--- src/rtl/z80_uart_bus_seq.sv ---
// z80_uart_bus_seq: sequences Z80 I/O cycles to the on-board 16550 UART.
// Synchronises the Z80 strobes, holds the CPU with WAIT and generates
// CS/RD/WR with set-up, strobe and hold timing, then returns read data.
// Ports:
//   clk, reset                 CPLD clock, synchronous active-high reset
//   iorq_n, m1_n, rd_n, wr_n   Z80 control pins (asynchronous to clk)
//   A, a_hi, cpu_d_in          Z80 address A[7:0], A[10:8], write data
//   cpu_d_out, cpu_d_oe        read data and output enable to the Z80
//   wait_n                     Z80 WAIT (combinational from raw decode)
//   uart_cs_n/rd_n/wr_n/a      16550 chip select, strobes, register address
//   uart_d_in/d_out/d_oe       16550 data bus
module z80_uart_bus_seq #(
    parameter logic [7:0]  PORT_ADDR  = 8'hEF,
    parameter int unsigned SETUP_CYC  = 1,
    parameter int unsigned STROBE_CYC = 3,
    parameter int unsigned HOLD_CYC   = 1
) (
    input  logic       clk,
    input  logic       reset,
    input  logic       iorq_n,
    input  logic       m1_n,
    input  logic       rd_n,
    input  logic       wr_n,
    input  logic [7:0] A,
    input  logic [2:0] a_hi,
    input  logic [7:0] cpu_d_in,
    output logic [7:0] cpu_d_out,
    output logic       cpu_d_oe,
    output logic       wait_n,
    output logic       uart_cs_n,
    output logic       uart_rd_n,
    output logic       uart_wr_n,
    output logic [2:0] uart_a,
    input  logic [7:0] uart_d_in,
    output logic [7:0] uart_d_out,
    output logic       uart_d_oe
);

    localparam int unsigned MAX_CYC =
        (SETUP_CYC > STROBE_CYC) ? ((SETUP_CYC > HOLD_CYC) ? SETUP_CYC : HOLD_CYC)
                                 : ((STROBE_CYC > HOLD_CYC) ? STROBE_CYC : HOLD_CYC);
    localparam int unsigned CNT_W = (MAX_CYC > 1) ? $clog2(MAX_CYC) : 1;

    localparam logic [CNT_W-1:0] SETUP_LD  = CNT_W'(SETUP_CYC - 1);
    localparam logic [CNT_W-1:0] STROBE_LD = CNT_W'(STROBE_CYC - 1);
    localparam logic [CNT_W-1:0] HOLD_LD   = CNT_W'(HOLD_CYC - 1);

    localparam logic [2:0] S_IDLE   = 3'd0;
    localparam logic [2:0] S_SETUP  = 3'd1;
    localparam logic [2:0] S_STROBE = 3'd2;
    localparam logic [2:0] S_HOLD   = 3'd3;
    localparam logic [2:0] S_DONE   = 3'd4;

    logic             iorq_m, iorq_s, rd_m, rd_s, wr_m, wr_s;
    logic [2:0]       state, state_nxt;
    logic [CNT_W-1:0] cnt, cnt_nxt;
    logic             start_c, busy_c, dec_c;
    logic             armed, dir_rd;
    logic [7:0]       rd_latch, wr_latch;

    // Two-flop synchronisers; left unreset so a held-low IORQ across reset
    // never looks like a fresh cycle.
    always_ff @(posedge clk) begin
        iorq_m <= iorq_n;
        iorq_s <= iorq_m;
        rd_m   <= rd_n;
        rd_s   <= rd_m;
        wr_m   <= wr_n;
        wr_s   <= wr_m;
    end

    // Next-state and phase counter.
    always_comb begin
        state_nxt = state;
        cnt_nxt   = cnt;
        start_c   = 1'b0;
        case (state)
            S_IDLE: begin
                if (armed && !iorq_s && m1_n && (A == PORT_ADDR) && (!rd_s || !wr_s)) begin
                    start_c   = 1'b1;
                    state_nxt = S_SETUP;
                    cnt_nxt   = SETUP_LD;
                end
            end
            S_SETUP: begin
                if (cnt == '0) begin
                    state_nxt = S_STROBE;
                    cnt_nxt   = STROBE_LD;
                end else begin
                    cnt_nxt = cnt - CNT_W'(1);
                end
            end
            S_STROBE: begin
                if (cnt == '0) begin
                    state_nxt = S_HOLD;
                    cnt_nxt   = HOLD_LD;
                end else begin
                    cnt_nxt = cnt - CNT_W'(1);
                end
            end
            S_HOLD: begin
                if (cnt == '0) begin
                    state_nxt = S_DONE;
                end else begin
                    cnt_nxt = cnt - CNT_W'(1);
                end
            end
            S_DONE: begin
                if (iorq_s) begin
                    state_nxt = S_IDLE;
                end
            end
            default: state_nxt = S_IDLE;
        endcase
    end

    assign busy_c = (state == S_SETUP) || (state == S_STROBE) || (state == S_HOLD);

    // State, access latches and registered UART-side outputs.
    always_ff @(posedge clk) begin
        if (reset) begin
            state     <= S_IDLE;
            cnt       <= '0;
            armed     <= 1'b0;
            dir_rd    <= 1'b0;
            uart_a    <= 3'd0;
            wr_latch  <= 8'd0;
            rd_latch  <= 8'd0;
            uart_cs_n <= 1'b1;
            uart_rd_n <= 1'b1;
            uart_wr_n <= 1'b1;
            uart_d_oe <= 1'b0;
        end else begin
            state <= state_nxt;
            cnt   <= cnt_nxt;
            if (start_c) begin
                armed    <= 1'b0;
                dir_rd   <= !rd_s;
                uart_a   <= a_hi;
                wr_latch <= cpu_d_in;
            end else if (iorq_s) begin
                armed <= 1'b1;
            end
            // Capture on the last strobe edge while RD is still low at the UART.
            if ((state == S_STROBE) && (cnt == '0) && dir_rd) begin
                rd_latch <= uart_d_in;
            end
            uart_cs_n <= !busy_c;
            uart_rd_n <= !((state == S_STROBE) && dir_rd);
            uart_wr_n <= !((state == S_STROBE) && !dir_rd);
            uart_d_oe <= busy_c && !dir_rd;
        end
    end

    assign uart_d_out = wr_latch;
    assign cpu_d_out  = rd_latch;

    // WAIT and read-data enable use the raw pins so they follow the CPU
    // without synchroniser delay.
    assign dec_c    = !iorq_n && m1_n && (A == PORT_ADDR);
    assign wait_n   = reset || !(dec_c && (busy_c || ((state == S_IDLE) && armed)));
    assign cpu_d_oe = !reset && (state == S_DONE) && dir_rd && !iorq_n && !rd_n;

endmodule

--- config.mk ---
export PLATFORM = ihp-sg13g2
export DESIGN_NAME = z80_uart_bus_seq
export DESIGN_NICKNAME = d
export VERILOG_FILES = /design/src/rtl/z80_uart_bus_seq.sv
export SDC_FILE = /design/constraint.sdc
export NUM_CORES = 1
export LEC_CHECK = 0
export BUFFER_PORTS_ARGS = -buffer_cell sg13g2_buf_2
export CORE_UTILIZATION = 51
export CTS_BUF_LIST = sg13g2_buf_16
export DETAILED_ROUTE_END_ITERATION = 7
export GPL_TIMING_DRIVEN = 0
export PLACE_DENSITY = 0.87
export SLEW_MARGIN = 20
export SYNTH_ARGS = -nofsm -noshare
export SYNTH_HDL_FRONTEND = slang
export SYNTH_SLANG_ARGS = --single-unit
--- constraint.sdc ---
create_clock -name clk -period 1.6 [get_ports clk]
set_input_delay 0.32 -clock clk [delete_from_list [all_inputs] [get_ports clk]]
set_output_delay 0.32 -clock clk [all_outputs]
set_load 0.03 [all_outputs]
==> run metrics, run 1 <==
status=complete, no violations; clock tree root driver cell=buf_16; grt Metal3 use=0.0928; Yosys top cell by area=dfrbpq_1; drt pass-1 iters=4; max-slew violation count=0; clk sinks=36; setup violators final=0; synthesized area=0.00299 mm²; compound-gate portion of the synthesized area=0.0498; GR Util Metal4=0; Top Usage Layer GRT=Metal2; first-pass GRT wire length=8660 µm; layout cell share with drive strength beyond 1=0.270; worst clock skew=0.00336 ns; CTS tree=built; critical path class=primary input to flip-flop; vias per cell=4.87; Clock Pin Slew Worst Setup and Hold Paths=0.02 ns; P_leak=105 nW; crit start category=primary input; Seq cells post-synth=36; filler cell count=237; largest family of logic cells by synthesized area=simple AND/OR/NAND/NOR gates; initial core utilization=0.549; Internal Power=2.10 mW; Non-Filler Instances=270; Tap Count=0; DRT antenna net count=0; Power Total=2.45 mW; Hold Vio Cnt, Final=0; crit path time final=1.47 ns; total negative setup slack=0 ns; P&R area growth vs syn=42.1%; Hold Path Class=flip-flop to flip-flop; Wirelength per Cell=20.6 µm; PD cells=577 mW/mm²; Slew @ Worst Pin=0.281 ns; Worst Path Required=1.64 ns; fmax=679 MHz; Setup crit end kind=flip-flop; CTS H-Tree Depth=3; Top delay family on crit path=simple AND/OR/NAND/NOR gates; Die X=112 µm; crit-path max cell delay=0.27 ns; Yosys top cell area share=0.590; Clock power frac=0.455; diode count=0; RePlAce Congestion=0.512; largest net degree at the start of global routing=9; Die Area=0.0124 mm²; WP buf/inv=3; logic gate share of total power=0.040; mux share of post-synthesis cell area=0.0747; detailed placement HPWL=4290 µm; Max Cap Viol=0; 1st-iter DRT viols=91; switch share=0.145; sequential area share after synthesis=0.590; grt Metal2 use=0.181; post-route DRC violation count=0; count of different cell masters after synthesis=28; Synth Area per Inst=19.0 µm²; Max Fanout on Critical Path=8; Ports=58; WL final=5570 µm; crit-path cells=buf_2, nor2b_2, nand4_1, nor4_2, buf_8, buf_1, mux2_1; Simple-Gate Fraction of Synth Area=0.243; vias in the first global route=1337; max-fanout violation count=0; remaining global-route overflow=0; CTS Buf Count=9; slack of the critical path=0.127 ns; dpl ws=-0.190 ns; Hold Buf Count CTS=0; Mapped Cells=157; peak supply drop=5.33 mV; NetSw=0.355 mW; clock insertion delay at the later pin of the skew report=0.16 ns; initial antenna violation count=0; Max transition margin=0.888; # nets final=301; dpl cells=255; slowest CP cell=nand4_1; Flop pwr share=0.505; RSZ-0062 raised after global routing=no; Port Buf Inserts=57; chip height=112 µm; detailed-route via count=1315; final worst-path cycle share=0.920; num rows=19; post-synthesis xor/xnor area fraction=0.00486; Total GRT Usage=0.0656; area of the core=0.00545 mm²; Hold Slack=0.192 ns; top cells by area, synth=dfrbpq_1 (59%), nor2b_1 (7.3%), mux2_1 (5.5%), nand2_1 (4.4%), a21oi_1 (3.0%); CP Data Arrival Time=1.51 ns; Warnings, synthesis=1; Max Root-Sink Buffers=2
## repair_timing
item	CTS	global route
endpoints found under the setup margin	7	7
pin swaps	1	1
gates resized for setup	0	0
setup buffers	1	1
## sequential cells by signal (all words and copies together), names as in the netlist
register	cells
iorq_m	1
rd_s	1
uart_d_out	8
wr_s	1
rd_m	1
iorq_s	1
cnt	2
wr_m	1
uart_d_oe	1
cpu_d_out	8
dir_rd	1
uart_wr_n	1
uart_cs_n	1
armed	1
state	3
uart_rd_n	1
uart_a	3
## cell usage after synthesis
library cell and number:
nand4_1 3, inv_1 4, mux2_1 9, dfrbpq_1 36, or3_2 1, nor3_1 3
and2_1 3, or2_1 2, nor2b_2 1, xnor2_1 1, or4_1 1, nand2b_1 1
a22oi_1 1, nand3b_1 3, and3_1 2, nand2_1 18, a221oi_1 2, nor2b_1 24
nand3_1 4, buf_1 8, o21ai_1 2, tiehi 1, mux2_2 3, nor4_2 1
nor2_1 10, buf_8 1, a21oi_1 10, and4_1 2
## routing by layer
layer,wire length (µm),vias up
Metal5,0,-
Metal4,118,0
Metal3,2340,32
Metal2,3110,541
Metal1,-,742
## worst paths after layout
check                             start                    endpoint  slack [ns]  depth (start not counted)
hold reg to reg          iorq_m$_DFF_P_              iorq_s$_DFF_P_        0.19                          0
hold / removal           iorq_m$_DFF_P_              iorq_s$_DFF_P_        0.19                          0
setup reg to reg  state[0]$_SDFFE_PP0P_  uart_d_out[1]$_SDFFE_PP0P_        0.23                          6
setup / recovery                   A[5]  uart_d_out[1]$_SDFFE_PP0P_        0.13                          7
## worst register-to-register path: stages (launching register included)
cell      delay [ns]
dfrbpq_1        0.23
or2_1           0.13
buf_1           0.13
nor4_2          0.22
buf_8           0.14
buf_1           0.20
mux2_1          0.21
## placed cells by master (no fill, tap or decap), types with 2 or more instances in the layout
cell type | Yosys | routed
nand2_1 | 18 | 18
tiehi | 1 | 36
o21ai_1 | 2 | 2
nand3_1 | 4 | 4
dfrbpq_1 | 36 | 36
nand3b_1 | 3 | 3
nor2b_1 | 24 | 24
nor2_1 | 10 | 10
nor3_1 | 3 | 3
a21oi_1 | 10 | 10
buf_16 | 0 | 9
buf_2 | 0 | 57
buf_1 | 8 | 16
inv_1 | 4 | 8
or2_1 | 2 | 2
and3_1 | 2 | 2
mux2_2 | 3 | 3
a221oi_1 | 2 | 2
and2_1 | 3 | 3
and4_1 | 2 | 2
nand4_1 | 3 | 3
mux2_1 | 9 | 9
## metrics by stage
stage | instance area, µm² | utilization
5_1_grt | 4250 | 0.780
4_1_cts | 4240 | 0.778
3_3_place_gp | 3760 | 0.690
3_5_place_dp | 3800 | 0.698
2_1_floorplan | 3240 | -
6_report | 4250 | 0.780
## power by group through the flow
stage / combinational (mW) / clock (mW) / sequential, mW
after floorplan: 0.0508 / 0 / 1.25
after global placement: 0.0927 / 0 / 1.25
after detailed placement: 0.0970 / 0 / 1.25
after CTS: 0.0975 / 1.13 / 1.24
after global routing: 0.111 / 1.17 / 1.24
final: 0.0991 / 1.12 / 1.24
## area by class of cell
type / count / area (µm²) / area share
Sequential cell: 36 / 1760 / 0.415
Multi-Input combinational cell: 107 / 1110 / 0.262
Timing Repair Buffer: 65 / 575 / 0.135
Clock buffer: 9 / 408 / 0.0961
Tie cell: 36 / 261 / 0.0615
Buffer: 9 / 81.6 / 0.0192
Clock inverter: 4 / 21.8 / 0.00513
Inverter: 4 / 21.8 / 0.00513
## kinds of logic (layout without fill, tap and decap cells)
kind of cell              after synthesis  after routing
xor gates and xnor gates                1              1
muxes                                  12             12
buffers and inverters                  13             91
other                                   1             36
AOI/OAI and AO/OA                      15             15
DFF                                    36             36
and+or+nand+nor                        79             79
No activity file was read; power rests on OpenSTA's default activity.
==> run 2: changes to the inputs <==
- CELL_PAD_IN_SITES_DETAIL_PLACEMENT: default -> 0
- CELL_PAD_IN_SITES_GLOBAL_PLACEMENT: default -> 1
- CORE_UTILIZATION: 51 -> 40
- PLACE_DENSITY: 0.87 -> 0.86
- clock period: 1.6 -> 1.65 ns (I/O delays scaled with it)
==> run metrics, run 2 (same netlist as run 1, synthesis figures left out) <==
initial core utilization=0.418; logic gate share of total power=0.040; P&R area growth vs syn=42.4%; most frequent cells in the layout=buf_2 (57), dfrbpq_1 (36), tiehi (36), nor2b_1 (24), nand2_1 (18); peak supply drop=3.93 mV; RePlAce Congestion=0.506; P_leak=211 nW; dpl cell area=0.00380 mm²; initial antenna violation count=0; Die Area=0.0147 mm²; crit path time final=1.49 ns; # nets final=301; post-route DRC violation count=0; status=complete, no violations; CTS H-Tree Depth=3; Hold Vio Cnt, Final=0; Max Cap Viol=0; layout cell share with drive strength beyond 1=0.274; PD cells=561 mW/mm²; clk sinks=36; clock tree root driver cell=buf_16; final worst-path cycle share=0.903; WL final=5430 µm; Setup crit end kind=flip-flop; max-fanout violation count=0; crit start category=primary input; Max transition margin=0.887; Max Fanout on Critical Path=8; DRT antenna net count=0; Flop pwr share=0.503; Power Total=2.39 mW; post-CTS resize count=0; commonest non-fill, non-tap cell in the layout=buf_2; first-pass GRT wire length=8760 µm; vias in the first global route=1399; CTS tree=built; Hold Path Class=flip-flop to flip-flop; RSZ-0062 raised after global routing=no; worst clock skew=0.00256 ns; Internal Power=2.03 mW; Worst Path Required=1.69 ns; detailed placement HPWL=4280 µm; Max Root-Sink Buffers=2; area of the core=0.00715 mm²; clock insertion delay at the later pin of the skew report=0.16 ns; diode count=0; drt pass-1 iters=4; largest net degree at the start of global routing=9; 1st-iter DRT viols=86; chip height=121 µm; Total GRT Usage=0.0559; max-slew violation count=0; Die X=121 µm; CP Data Arrival Time=1.53 ns; switch share=0.148; Port Buf Inserts=57; Wirelength per Cell=20.1 µm; Clock Pin Slew Worst Setup and Hold Paths=0.02 ns; num rows=22; setup violators final=0; vias per cell=4.70; critical path class=primary input to flip-flop; Ports=58; remaining global-route overflow=0; Slew @ Worst Pin=0.283 ns; NetSw=0.353 mW; CTS Buf Count=9; fin area=0.00425 mm²; Tap Count=0; fmax=671 MHz; detailed-route via count=1269; Clock power frac=0.458
-- run 2: cell types whose count changed in the layout (fill, tap and decap cells not counted) --
cell / change
buf_4: +1
buf_1: -1
-- run 2: worst max-delay path, stage by stage --
cell	delay, ns
buf_2	0.05
nor2b_2	0.09
nand4_1	0.27
nor4_2	0.23
buf_8	0.14
buf_1	0.21
mux2_1	0.21
-- run 2: metal layers --
metal | share of wire | wire, µm | global-route usage | vias to the layer above
Metal1 | - | - | - | 746
Metal4 | 0.0066 | 36 | 0 | 0
Metal5 | 0 | 0 | 0 | -
Metal2 | 0.54 | 2940 | 0.142 | 517
Metal3 | 0.45 | 2450 | 0.0881 | 6
-- run 2: cell type report --
type,count,area [µm²]
repair buffers,65,582
clock buffers,9,408
tie cells,36,261
fillers,371,2890
plain buffers,9,81.6
flip-flops and latches,36,1760
multi-input cells,107,1110
inverters,4,21.8
clock inverters,4,21.8
-- run 2: worst paths after layout --
check / from / end / slack (ns) / depth (start not counted)
worst max-delay path: A[5] / uart_a[0]$_SDFFE_PP0P_ / 0.16 / 7
worst min-delay path: iorq_m$_DFF_P_ / iorq_s$_DFF_P_ / 0.19 / 0
worst max register to register: state[0]$_SDFFE_PP0P_ / uart_a[0]$_SDFFE_PP0P_ / 0.27 / 6
worst min register to register: iorq_m$_DFF_P_ / iorq_s$_DFF_P_ / 0.19 / 0
-- run 2: repair_timing --
action / in CTS / in global routing
hold buffers: 0 / 0
setup buffers: 1 / 1
endpoints found under the setup margin: 7 / 7
pin swaps: 1 / 1
-- run 2: power by group through the flow --
stage	registers [mW]	clock network, mW	logic, mW
finish	1.20	1.09	0.0953
global route	1.20	1.15	0.109
CTS	1.20	1.11	0.0954
detailed placement	1.21	0	0.0951
global placement	1.21	0	0.0908
floorplan	1.21	0	0.0493
-- run 2: through the flow --
stage          cells  setup TNS, ns  hold slack, ns  worst slack [ns]  utilization
2_1_floorplan    192              0           0.184             0.297            -
3_3_place_gp     249              0           0.184            0.0548        0.526
3_5_place_dp     255          -1.27           0.185            -0.179        0.532
4_1_cts          269              0           0.191             0.116        0.593
5_1_grt          270              0           0.196            0.0237        0.595
6_report         270              0           0.190             0.160        0.595
==> run 3: changes to the inputs <==
- PLACE_DENSITY: 0.86 -> 0.81
==> run metrics, run 3 (same netlist as run 1, synthesis figures left out) <==
Flop pwr share=0.502; drt pass-1 iters=4; switch share=0.149; Max Fanout on Critical Path=8; # nets final=303; Hold Path Class=flip-flop to flip-flop; max-fanout violation count=0; chip height=121 µm; post-CTS resize count=0; post-route DRC violation count=0; Die Area=0.0147 mm²; detailed-route via count=1283; layout cell share with drive strength beyond 1=0.272; CP Data Arrival Time=1.61 ns; dpl cells=255; slack of the critical path=0.0802 ns; Post CTS Setup Buffer Count=0; commonest non-fill, non-tap cell in the layout=buf_2; R2R depth=7; vias per cell=4.72; Wirelength per Cell=20.4 µm; hold path depth=0; Internal Power=2.03 mW; CTS tree=built; Hold Vio Cnt, Final=0; Clock Pin Slew Worst Setup and Hold Paths=0.02 ns; Port Buf Inserts=57; most frequent cells in the layout=buf_2 (58), dfrbpq_1 (36), tiehi (36), nor2b_1 (24), nand2_1 (18); area of the core=0.00715 mm²; Ports=58; WL final=5540 µm; Die X=121 µm; remaining global-route overflow=0; Max Root-Sink Buffers=2; 1st-iter DRT viols=63; num rows=22; peak supply drop=5.30 mV; Worst Path Required=1.69 ns; critical path class=primary input to flip-flop; Tap Count=0; NetSw=0.357 mW; DRT antenna net count=0; initial antenna violation count=0; PD cells=561 mW/mm²; Non-Filler Instances=272; CTS Buf Count=9; initial core utilization=0.418; Total GRT Usage=0.0558; clock tree root driver cell=buf_16; clock insertion delay at the later pin of the skew report=0.16 ns; Max transition margin=0.888; Hold Slack=0.190 ns; diode count=0; crit path time final=1.57 ns; dpl ws=-0.157 ns; clk sinks=36; final worst-path cycle share=0.951; Slew @ Worst Pin=0.281 ns; vias in the first global route=1442; final core utilization=0.597; setup violators final=0; logic gate share of total power=0.040; first-pass GRT wire length=8770 µm; P_leak=209 nW; crit start category=primary input; Clock power frac=0.458; worst clock skew=0.00204 ns; max-slew violation count=0; Hold Buf Count CTS=0; CTS H-Tree Depth=3; detailed placement HPWL=4360 µm; filler cell count=378; Setup crit end kind=flip-flop; largest net degree at the start of global routing=9; RePlAce Congestion=0.511; Power Total=2.39 mW; status=complete, no violations; fmax=637 MHz; Max Cap Viol=0; P&R area growth vs syn=42.7%
run 3: path summary, 6_finish.rpt:
check                 startpoint                endpoint  slack (ns)
setup / recovery            A[0]  uart_a[0]$_SDFFE_PP0P_        0.08
hold / removal      rd_m$_DFF_P_            rd_s$_DFF_P_        0.19
setup reg to reg  iorq_s$_DFF_P_  uart_a[0]$_SDFFE_PP0P_        0.23
hold reg to reg     rd_m$_DFF_P_            rd_s$_DFF_P_        0.19
run 3: layout make-up:
type / instances / area, µm² / area share
timing repair buffer: 67 / 591 / 0.139
tie: 36 / 261 / 0.0613
inverter: 4 / 21.8 / 0.00511
clock inverter: 4 / 21.8 / 0.00511
sequential: 36 / 1760 / 0.414
multi-input combinational: 107 / 1110 / 0.261
buffer: 9 / 81.6 / 0.0191
clock buffer: 9 / 408 / 0.0957
run 3: metrics by stage:
step	instance area (µm²)	TNS [ns]
floorplan	3240	0
global placement	3760	0
detailed placement	3800	-1.12
CTS	4230	0
global route	4260	-0.00157
finish	4260	0
run 3: routing by layer:
layer	wire length (µm)	vias up	GRT usage
Metal1	-	755	-
Metal5	0	-	0
Metal3	2370	12	0.0921
Metal2	3120	516	0.136
Metal4	42	0	0
run 3: worst max-delay path, cell delays in order:
cell,delay [ns]
buf_2,0.05
and3_1,0.14
nand4_1,0.25
nor4_2,0.19
buf_2,0.15
buf_8,0.09
buf_1,0.21
mux2_1,0.21
run 3: power groups by stage:
stage	Combinational, mW	Sequential (mW)	Clock, mW
floorplan	0.0493	1.21	0
global placement	0.0909	1.21	0
detailed placement	0.0939	1.21	0
CTS	0.0944	1.20	1.11
global route	0.109	1.20	1.15
finish	0.0950	1.20	1.10
